File: src/rtl/autocorrelation_engine.sv
// Frame autocorrelation engine: computes R(0)..R(K) one lag per pass over a synchronous frame buffer.
// Optional build macro AUTOCORR_SAT_EN: saturate y to the signed OUT_W range instead of truncating.
module autocorrelation_engine #(
  parameter int DATA_W    = 16,
  parameter int FRAME_LEN = 240,
  parameter int ADDR_W    = 8,
  parameter int ORDER     = 10,
  parameter int LAG_W     = 4,
  parameter int ACC_W     = 40,
  parameter int OUT_W     = 32
) (
  input  logic                     clk,
  input  logic                     reset,
  input  logic                     start,
  input  logic [LAG_W-1:0]         order,
  output logic                     busy,
  output logic                     done,
  output logic                     y_valid,
  output logic signed [OUT_W-1:0]  y,
  output logic [ORDER:0]           wsel,
  output logic [ADDR_W-1:0]        raddr,
  input  logic signed [DATA_W-1:0] x
);

  localparam int PROD_W = 2 * DATA_W;
  localparam logic [ADDR_W-1:0] LAST_ADDR  = ADDR_W'(FRAME_LEN - 1);
  localparam logic [ADDR_W-1:0] LAST_DRAIN = ADDR_W'(1);
  localparam logic [LAG_W-1:0]  ORDER_L    = LAG_W'(ORDER);
`ifdef AUTOCORR_SAT_EN
  localparam logic signed [ACC_W-1:0] SAT_MAX = {{(ACC_W-OUT_W+1){1'b0}}, {(OUT_W-1){1'b1}}};
  localparam logic signed [ACC_W-1:0] SAT_MIN = {{(ACC_W-OUT_W+1){1'b1}}, {(OUT_W-1){1'b0}}};
`endif

  typedef enum logic [2:0] {IDLE, STREAM, DRAIN, WRITE, FINISH} state_t;

  state_t                     state, state_nxt;
  logic [ADDR_W-1:0]          cnt;
  logic [LAG_W-1:0]           k, kmax;
  logic                       lag_start, last_addr, last_drain;
  logic signed [DATA_W-1:0]   dl [ORDER];
  logic signed [DATA_W-1:0]   lag_op_p0;
  logic                       vld_p1, vld_p2;
  logic signed [PROD_W-1:0]   prod_p1;
  logic signed [ACC_W-1:0]    acc_p2;
  logic signed [OUT_W-1:0]    y_hold;

  function automatic logic signed [OUT_W-1:0] reduce_acc(input logic signed [ACC_W-1:0] a);
`ifdef AUTOCORR_SAT_EN
    if (a > SAT_MAX)      return SAT_MAX[OUT_W-1:0];
    else if (a < SAT_MIN) return SAT_MIN[OUT_W-1:0];
    else                  return a[OUT_W-1:0];
`else
    return a[OUT_W-1:0];
`endif
  endfunction

  assign last_addr  = (cnt == LAST_ADDR);
  assign last_drain = (cnt == LAST_DRAIN);
  // k never exceeds kmax, so inequality means another lag remains
  assign lag_start  = ((state == IDLE) && start) || ((state == WRITE) && (k != kmax));

  always_ff @(posedge clk or negedge reset) begin
    if (!reset) state <= IDLE;
    else        state <= state_nxt;
  end

  always_comb begin
    state_nxt = state;
    case (state)
      IDLE:    if (start) state_nxt = STREAM;
      STREAM:  if (last_addr) state_nxt = DRAIN;
      DRAIN:   if (last_drain) state_nxt = WRITE;
      WRITE:   state_nxt = (k != kmax) ? STREAM : FINISH;
      FINISH:  state_nxt = IDLE;
      default: state_nxt = IDLE;
    endcase
  end

  always_comb begin
    busy    = (state == STREAM) || (state == DRAIN) || (state == WRITE);
    done    = (state == FINISH);
    y_valid = (state == WRITE);
    wsel    = y_valid ? ({{ORDER{1'b0}}, 1'b1} << k) : '0;
    raddr   = (state == STREAM) ? cnt : '0;
    y       = y_valid ? reduce_acc(acc_p2) : y_hold;
  end

  always_comb begin
    lag_op_p0 = x;
    for (int i = 1; i <= ORDER; i++)
      if (k == LAG_W'(i)) lag_op_p0 = dl[i-1];
  end

  // p0 -> p1: sample arrives, delay line shifts, product registered
  always_ff @(posedge clk) begin
    if (vld_p1) prod_p1 <= PROD_W'(x) * PROD_W'(lag_op_p0);
  end

  always_ff @(posedge clk or negedge reset) begin
    if (!reset) begin
      cnt    <= '0;
      k      <= '0;
      kmax   <= '0;
      vld_p1 <= 1'b0;
      vld_p2 <= 1'b0;
      acc_p2 <= '0;
      y_hold <= '0;
      for (int i = 0; i < ORDER; i++) dl[i] <= '0;
    end else begin
      vld_p1 <= (state == STREAM);
      vld_p2 <= vld_p1;
      if (((state == STREAM) && !last_addr) || ((state == DRAIN) && !last_drain))
        cnt <= cnt + 1'b1;
      else
        cnt <= '0;
      if ((state == IDLE) && start) begin
        kmax <= (order > ORDER_L) ? ORDER_L : order;
        k    <= '0;
      end else if (lag_start) begin
        k <= k + 1'b1;
      end
      // p1 -> p2: accumulate; every lag begins from a zeroed history
      if (lag_start) begin
        acc_p2 <= '0;
        for (int i = 0; i < ORDER; i++) dl[i] <= '0;
      end else begin
        if (vld_p2) acc_p2 <= acc_p2 + ACC_W'(prod_p1);
        if (vld_p1) begin
          dl[0] <= x;
          for (int i = 1; i < ORDER; i++) dl[i] <= dl[i-1];
        end
      end
      if (state == WRITE) y_hold <= reduce_acc(acc_p2);
    end
  end

endmodule

File: config.mk
export PLATFORM = ihp-sg13g2
export DESIGN_NAME = autocorrelation_engine
export DESIGN_NICKNAME = d
export VERILOG_FILES = /design/src/rtl/autocorrelation_engine.sv
export SDC_FILE = /design/constraint.sdc
export NUM_CORES = 1
export LEC_CHECK = 0
export BUFFER_PORTS_ARGS = -buffer_cell sg13g2_buf_4
export CAP_MARGIN = 30
export CORE_MARGIN = 22
export CORE_UTILIZATION = 39
export CTS_CLUSTER_SIZE = 8
export DETAILED_ROUTE_END_ITERATION = 6
export HOLD_SLACK_MARGIN = 0.05
export PLACE_DENSITY_LB_ADDON = 0.3
export SKIP_CTS_REPAIR_TIMING = 1
export SLEW_MARGIN = 10
export SYNTH_ARGS = -nofsm -noshare
export SYNTH_HDL_FRONTEND = slang
export SYNTH_SLANG_ARGS = --single-unit
File: constraint.sdc
create_clock -name clk -period 7.61 [get_ports clk]
set_input_delay 0.3805 -clock clk [delete_from_list [all_inputs] [get_ports clk]]
set_output_delay 0.3805 -clock clk [all_outputs]
set_load 0.05 [all_outputs]
==> impl_results.md, run 1 <==
- Chip width: 430.1 microns
- Post-synth cell types: 42
- Vias in the first global route: 29.92k
- Initial antenna violation count: 0
- DP HPWL: 109900 microns
- # diodes: 0
- Fill count: 9592
- Tapcell Cnt: 0
- Post-synth top area share: 23.34%
- Drt first pass iters: 5
- Compound-Gate Fraction of Synth Area: 18.81%
- Sequential area share after synthesis: 23.34%
- PD cells: 146.7 nW/um^2
- Clock Latency Late Sink: 0.29 ns
- Largest family of logic cells by synthesized area: simple AND/OR/NAND/NOR gates
- Synth area leader: dfrbpq_1
- Worst-path clk slew: 0.02 ns
- Largest net degree at the start of global routing: 9
- Post-synthesis mux area share: 3.311%
- Startpoint Class: register
- DRC viols: 0
- Die Area: 185000 sq um
- Multi-input logic area: 38020 sq um
- GPL Wtd Cong: 0.5376
- Syn Inst Count: 4686
- Fin. Hold Viols: 0
- CTS tree: built
- Vias per cell: 6.687
- CP top delay family: compound AO/OA/AOI/OAI gates
- Synth area leaders: dfrbpq_1 (23%), xnor2_1 (10%), nor2_1 (6.7%)
- CP Data Required Time: 7.78 ns
- Final setup vio count: 0
- Slowest-stage cell, CP: o21ai_1
- Placement Setup Slack: 1.022 ns
- Dpl cell area: 56040 sq um
- Average cell area after synthesis: 12.41 sq um
- Final Worst Setup Slack: 0.9877 ns
- Arr. time, crit path: 6.79 ns
- Total number of vias: 30.85k
- Worst Tran Pin Value: 0.7209 ns
- WL final: 134000 microns
- Die height: 430.1 microns
- CP endpoint kind: register
- Initial Util: 39.47%
- Number of core rows: 101
- Final period utilization: 87.02%
- Ports: 77
- TritonCTS Buffers: 44
- Fmax: 151.0 MHz
- Max clock buf depth: 3
- CP peak stage delay: 0.33 ns
- Seq. cell area: 13570 sq um
- Post-layout nets: 4631
- VDD IR max: 9.434 mV
- RSZ-0062 raised after global routing: false
- Drt wl/cell: 29.05 microns
- Detailed Route Iter0 Violations: 1985
- Static leakage: 5802 nW
- CTS Sinks: 277
- Status: completed
- Slew HR: 71.25%
- Yosys warns: 1
- Tot GR Track Use: 9.247%
- WL Metal4: 7524 microns
- Fraction of layout cells with a size suffix above 1: 3.772%
- Commonest non-fill, non-tap cell in the layout: nor2_1
- IO buf count: 76
- Root Driver: buf_16
- Max-cap violations: 0
- Yosys reg bits: 277
- Total power: 8.549 mW
- CP bufs+invs: 6
- Final slew viol count: 0
- Core area: 147300 sq um
- Hold Crit Class: primary input to register
- Final antenna-violating net count: 0
- DR WL Metal3: 64070 microns
- Crit path max fanout: 8
- Grt ovf: 0
- Crit path kind: register to register
- Max-fanout violation count: 0
- Most frequent cell on the critical path: buf_1
- Setup TNS: 0 ns
- Post-Syn Area: 58150 sq um
- XOR/XNOR Fraction of Synth Area: 13.88%
- Metal2 wire length: 61960 microns
- First-pass GRT wire length: 203800 microns
- Fin area: 58270 sq um
- Synth-to-Final Area Change: 0.2153%
- Simple-gate share of the synthesized area: 29.38%
- H-tree lvl count: 3
- Period minus WS final: 6.622 ns
- Commonest non-fill, non-tap cells in the layout: nor2_1 (534), nand2_1 (444), a21oi_1 (417)
- Clock Skew: 0.01747 ns
[state kept, by name, summed over array words and instances, names as in the netlist]
register,count
acc_p2,32
y_hold,32
k,4
vld_p2,1
prod_p1,32
vld_p1,1
dl,160
kmax,4
cnt,8
state,3
[synthesized netlist by cell type]
master / count
a21o_1: 109
a21o_2: 2
a21oi_1: 417
a21oi_2: 9
a221oi_1: 96
a22oi_1: 86
and2_1: 115
and2_2: 1
and3_1: 47
and4_1: 17
buf_1: 387
buf_16: 11
buf_2: 86
buf_4: 51
buf_8: 50
dfrbpq_1: 277
inv_1: 95
inv_2: 4
mux2_1: 104
mux4_1: 1
nand2_1: 444
nand2_2: 8
nand2b_1: 84
nand3_1: 153
nand3b_1: 25
nand4_1: 70
nor2_1: 534
nor2_2: 8
nor2b_1: 190
nor2b_2: 1
nor3_1: 108
nor3_2: 10
nor4_1: 15
nor4_2: 4
o21ai_1: 362
or2_1: 97
or3_1: 38
or3_2: 1
or4_1: 12
tiehi: 1
xnor2_1: 399
xor2_1: 157
[stage by stage]
stage                     instances  util, %  hold slack [ns]
after global routing           4613    39.55           0.2026
after detailed placement       4562    38.03           0.2953
after CTS                      4613    39.55           0.1985
after floorplan                4717        -           0.1911
after global placement         4562    38.03           0.2883
final                          4613    39.55           0.2698
[worst reg2reg max path: cells and delay by family, from the launching register on]
family | cells | stage delay [ns]
AOI/OAI and AO/OA | 12 | 2.43
xor gates and xnor gates | 5 | 0.93
buffers and inverters | 6 | 1.18
DFF | 1 | 0.28
muxes | 2 | 0.27
and+or+nand+nor | 9 | 1.40
[where the power goes]
group / total (mW) / internal [mW] / switching, mW
logic: 4.58 / 2.12 / 2.46
registers: 2.55 / 2.39 / 0.154
clock network: 1.42 / 0.937 / 0.480
[kinds of logic (layout without fill, tap and decap cells)]
group	after synthesis	count (layout)
other	1	32
buffers and inverters	684	580
AND/OR/NAND/NOR	1982	1982
XOR/XNOR	556	556
flip-flops	277	277
multiplexers	105	105
AO/OA/AOI/OAI	1081	1081
[layout make-up]
cell class                 count  share of cell area (%)
clock inverter                 2                 0.02180
inverter                      99                  0.9372
multi-input combinational   3724                   65.24
tie                           32                  0.3985
timing repair buffer         430                   6.302
sequential                   277                   23.29
clock buffer                  49                   3.814
[routing by layer]
layer,share of wire (%),GRT usage (%)
Metal5,0.33,0.05137
Metal4,5.6,0.3330
Metal3,48,16.13
Metal2,46,20.92
[final timing paths]
path                            from          end  slack (ns)  cells after the start
setup reg to reg                k[2]  prod_p1[30]        0.99                     34
hold reg to reg            y_hold[3]    y_hold[3]        0.30                      2
setup / recovery                k[2]  prod_p1[30]        0.99                     34
min in group asynchronous      reset       dl[76]        0.31                      1
max in group asynchronous      reset    acc_p2[6]        5.88                      7
hold / removal              order[0]      kmax[0]        0.27                      3
(Power assumes the default switching activity.)
==> inputs of run 2 (changes only) <==
--- a/config.mk
+++ b/config.mk
@@ -11,6 +11,7 @@
 export CORE_UTILIZATION = 39
 export CTS_CLUSTER_SIZE = 8
 export DETAILED_ROUTE_END_ITERATION = 6
+export GPL_TIMING_DRIVEN = 0
 export HOLD_SLACK_MARGIN = 0.05
 export PLACE_DENSITY_LB_ADDON = 0.3
 export SKIP_CTS_REPAIR_TIMING = 1
==> constraint.sdc (replaced) <==
create_clock -name clk -period 7.61 [get_ports clk]
set_input_delay 1.522 -clock clk [delete_from_list [all_inputs] [get_ports clk]]
set_output_delay 1.522 -clock clk [all_outputs]
set_load 0.05 [all_outputs]
==> impl_results.md, run 2 (same netlist as run 1, synthesis figures left out) <==
- Status: completed
- Final setup vio count: 0
- Max reg flops: 160
- Worst-path clk slew: 0.02 ns
- Tot GR Track Use: 11.67%
- Worst Tran Pin Value: 0.6109 ns
- Detailed Route Iter0 Violations: 2818
- Final slew viol count: 0
- Hold Path Depth: 0
- TritonCTS Buffers: 44
- Max-cap violations: 0
- Vias in the first global route: 32.62k
- Initial Util: 39.47%
- Final antenna-violating net count: 0
- CTS tree: built
- FF-to-FF path depth: 46
- Fin area: 63580 sq um
- CTS Sinks: 277
- HP Start: vld_p1
- RR Endpoint: prod_p1[30]
- Commonest non-fill, non-tap cells in the layout: buf_1 (653), nor2_1 (532), nand2_1 (443)
- GPL Wtd Cong: 0.5759
- Crit path kind: primary input to register
- Clock Skew: 0.01002 ns
- Fmax: 135.5 MHz
- Max clock buf depth: 3
- Static leakage: 5556 nW
- Slowest-stage cell, CP: a221oi_1
- Hold Crit Class: register to register
- Period minus WS final: 7.378 ns
- Slew HR: 75.64%
- Root Driver: buf_16
- Synth-to-Final Area Change: 9.336%
- Drt first pass iters: 5
- CP Data Required Time: 7.78 ns
- Dpl cell area: 61230 sq um
- Number of core rows: 101
- Arr. time, crit path: 7.54 ns
- Fraction of layout cells with a size suffix above 1: 7.320%
- Die height: 430.1 microns
- Tapcell Cnt: 0
- Crit path max fanout: 8
- Die Area: 185000 sq um
- Clock Latency Late Sink: 0.29 ns
- Vias per cell: 6.760
- DP HPWL: 143500 microns
- PD cells: 144.4 nW/um^2
- Worst R2R Start: k[0]
- Final period utilization: 96.95%
- DRC viols: 0
- Fin. Hold Viols: 0
- Initial antenna violation count: 2
- Fill count: 9345
- Worst Hold Path EP: vld_p2
- Setup TNS: 0 ns
- VDD IR max: 12.63 mV
- Grt ovf: 0
- Startpoint Class: primary input
- R2R Setup Slk: 0.30 ns
- Chip width: 430.1 microns
- CP peak stage delay: 0.36 ns
- First-pass GRT wire length: 245400 microns
- CP endpoint kind: register
- Largest net degree at the start of global routing: 9
- Core area: 147300 sq um
- Total number of vias: 34.54k
- Post-layout nets: 5127
- Drt wl/cell: 33.49 microns
- Largest reg by FF count: dl
- Commonest non-fill, non-tap cell in the layout: buf_1
- # diodes: 0
- Ports: 77
- IO buf count: 61
- Max-fanout violation count: 0
- H-tree lvl count: 3
- WL final: 171100 microns
==> run 2: cell count changes in the layout (fill, tap and decap cells not counted) <==
| cell | previous run | this run |
|---|---|---|
| buf_1 | 354 | 653 |
| buf_16 | 49 | 60 |
| buf_2 | 0 | 99 |
| buf_4 | 76 | 112 |
| buf_8 | 0 | 51 |
| nand2_1 | 444 | 443 |
| nand2_2 | 8 | 9 |
| nor2_1 | 534 | 532 |
| nor2_2 | 8 | 10 |
==> run 2: routing by layer <==
metal   global-route usage, %  up-vias  wire, microns
Metal2                  26.07    15941          75160
Metal4                  1.744      186          16960
Metal5                 0.4641        -           2826
Metal3                  19.17     1739          76170
Metal1                      -    16672              -
==> run 2: worst max path at each step <==
stage,from,end,cells past startpoint
after global routing,k[0],prod_p1[30],46
after floorplan,x[2],prod_p1[30],37
final,x[7],prod_p1[30],41
after detailed placement,k[1],prod_p1[30],45
after CTS,k[1],prod_p1[30],45
after global placement,x[7],prod_p1[30],37
==> run 2: report_power, final <==
group | internal [mW] | switching (mW)
clock | 0.937 | 0.483
combinational | 2.43 | 2.88
sequential | 2.39 | 0.0593
==> run 2: area by class of cell <==
| cell class | count | area (sq um) | share of cell area (%) |
|---|---|---|---|
| plain buffers | 585 | 6007 | 9.449 |
| clock buffers | 49 | 2223 | 3.496 |
| clock inverters | 2 | 12.70 | 0.01998 |
| inverters | 99 | 546.1 | 0.8590 |
| multi-input cells | 3724 | 38030 | 59.81 |
| flip-flops and latches | 277 | 13570 | 21.34 |
| tie cells | 32 | 232.2 | 0.3653 |
| repair buffers | 341 | 2957 | 4.652 |
==> run 2: per-stage QoR <==
step           worst slack (ns)  hold WS, ns  utilization [%]  std cells  total power [mW]
2_1_floorplan             1.751       0.1911                -       4717             6.687
6_report                 0.2322       0.2010            43.15       5109             9.182
3_5_place_dp            -0.2671       0.1960            41.56       5050             7.676
5_1_grt                -0.01032       0.2045            43.15       5109             9.810
4_1_cts                 -0.3293       0.2003            43.08       5101             9.102
3_3_place_gp             0.3256       0.1955            40.22       4778             7.542
==> run 2: critical path, delay by kind of cell <==
kind	cells	cell delay (ns)
AO/OA/AOI/OAI	15	2.37
buffers and inverters	13	2.11
AND/OR/NAND/NOR	9	0.91
multiplexers	3	0.50
XOR/XNOR	1	0.13
==> inputs of run 3 (changes only) <==
--- a/config.mk
+++ b/config.mk
@@ -8,7 +8,7 @@
 export BUFFER_PORTS_ARGS = -buffer_cell sg13g2_buf_4
 export CAP_MARGIN = 30
 export CORE_MARGIN = 22
-export CORE_UTILIZATION = 39
+export CORE_UTILIZATION = 60
 export CTS_CLUSTER_SIZE = 8
 export DETAILED_ROUTE_END_ITERATION = 6
 export GPL_TIMING_DRIVEN = 0
==> impl_results.md, run 3 (same netlist as run 1, synthesis figures left out) <==
- Die Area: 126200 sq um
- Status: completed
- GR Util Metal4: 4.475%
- Fin util: 66.00%
- Largest net degree at the start of global routing: 9
- Period minus WS final: 7.328 ns
- Final setup vio count: 0
- P_int: 5.735 mW
- Fraction of layout cells with a size suffix above 1: 7.327%
- Arr. time, crit path: 7.49 ns
- Hold Crit Class: register to register
- Clock Latency Late Sink: 0.29 ns
- Largest reg by FF count: dl
- GPL Wtd Cong: 0.6056
- CP bufs+invs: 10
- DR WL Metal3: 67050 microns
- Sw power: 3.461 mW
- Drt wl/cell: 31.88 microns
- CP Data Required Time: 7.77 ns
- Vias per cell: 6.888
- Metal2 usage: 36.65%
- CP Launch Point: x[10]
- HP Start: vld_p1
- Most frequent cell on the critical path: o21ai_1
- PD cells: 144.6 nW/um^2
- Slew HR: 79.19%
- CTS tree: built
- Initial antenna violation count: 1
- DP HPWL: 135200 microns
- Number of core rows: 82
- Startpoint Class: primary input
- Max-fanout violation count: 0
- Worst-path clk slew: 0.03 ns
- WL Metal4: 24280 microns
- Max reg flops: 160
- DRC viols: 0
- Synth-to-Final Area Change: 9.423%
- Max-cap violations: 0
- Total number of vias: 35.25k
- Tapcell Cnt: 0
- CP top delay family: compound AO/OA/AOI/OAI gates
- Comb pwr share: 58.0%
- Chip width: 355.3 microns
- Most Crowded Layer GR: Metal2
- # diodes: 0
- CP peak stage delay: 0.32 ns
- Crit path max fanout: 8
- Slowest-stage cell, CP: a221oi_1
- Max clock buf depth: 3
- IO buf count: 61
- Sw Ratio: 37.63%
- Setup TNS: 0 ns
- WL final: 163100 microns
- H-tree lvl count: 3
- Ports: 77
- Detailed Route Iter0 Violations: 3469
- Grt ovf: 0
- Core area: 96410 sq um
- Fin. Hold Viols: 0
- Worst Tran Pin Value: 0.5219 ns
- Root Driver: buf_16
- Metal3 Track Usage GR: 24.80%
- Commonest non-fill, non-tap cells in the layout: buf_1 (661), nor2_1 (533), nand2_1 (443)
- TritonCTS Buffers: 44
- Drt first pass iters: 5
- CP endpoint kind: register
- Initial Util: 60.31%
- Die height: 355.3 microns
- Fmax: 136.5 MHz
- Worst R2R Start: k[1]
- CTS Sinks: 277
- First-pass GRT wire length: 237900 microns
- Commonest non-fill, non-tap cell in the layout: buf_1
- Crit path kind: primary input to register
- Tot GR Track Use: 16.32%
- VDD IR max: 6.244 mV
- Clock Skew: 0.01157 ns
- Vias in the first global route: 32.74k
- Clock Power Share: 15.3%
- Static leakage: 2421 nW
- Final period utilization: 96.30%
- Flop pwr share: 26.6%
- Metal2 wire length: 67910 microns
- Final antenna-violating net count: 0
- Post-layout nets: 5136
- Final slew viol count: 0
[run 3: routing by layer]
layer | part of all wire, % | vias up
Metal2 | 42 | 15889
Metal3 | 41 | 2353
Metal1 | - | 16722
Metal4 | 15 | 290
Metal5 | 2.4 | -
[run 3: cell type report]
| class | count | area, sq um |
|---|---|---|
| multi-input cells | 3724 | 38020 |
| fillers | 5118 | 32780 |
| flip-flops and latches | 277 | 13570 |
| plain buffers | 585 | 6007 |
| repair buffers | 350 | 3010 |
| clock buffers | 49 | 2223 |
| inverters | 99 | 547.9 |
| tie cells | 32 | 232.2 |
| clock inverters | 2 | 12.70 |
[run 3: through the flow]
stage | power, mW | std cells | instance area [sq um] | hold WS (ns) | setup slack [ns]
global route | 9.803 | 5118 | 63630 | 0.2327 | -0.03670
finish | 9.199 | 5118 | 63630 | 0.2072 | 0.2817
floorplan | 6.687 | 4717 | 58370 | 0.1911 | 1.751
CTS | 9.104 | 5104 | 63490 | 0.2346 | -0.08387
detailed placement | 7.677 | 5053 | 61250 | 0.2008 | -0.3423
global placement | 7.497 | 4778 | 59260 | 0.1984 | 0.2427
[run 3: worst paths after layout]
path / endpoint / slack [ns] / cells after the start
max in group asynchronous: y_hold[26] / 4.82 / 6
min in group asynchronous: dl[5] / 1.87 / 3
max: prod_p1[30] / 0.28 / 38
max reg2reg: prod_p1[30] / 0.41 / 45
min: vld_p2 / 0.21 / 0
min reg2reg: vld_p2 / 0.21 / 0
[run 3: power groups by stage]
stage	logic [mW]	clock network, mW	registers [mW]
floorplan	4.25	0	2.44
global placement	5.03	0	2.46
detailed placement	5.21	0	2.46
CTS	5.25	1.41	2.45
global route	5.88	1.46	2.46
finish	5.34	1.41	2.45
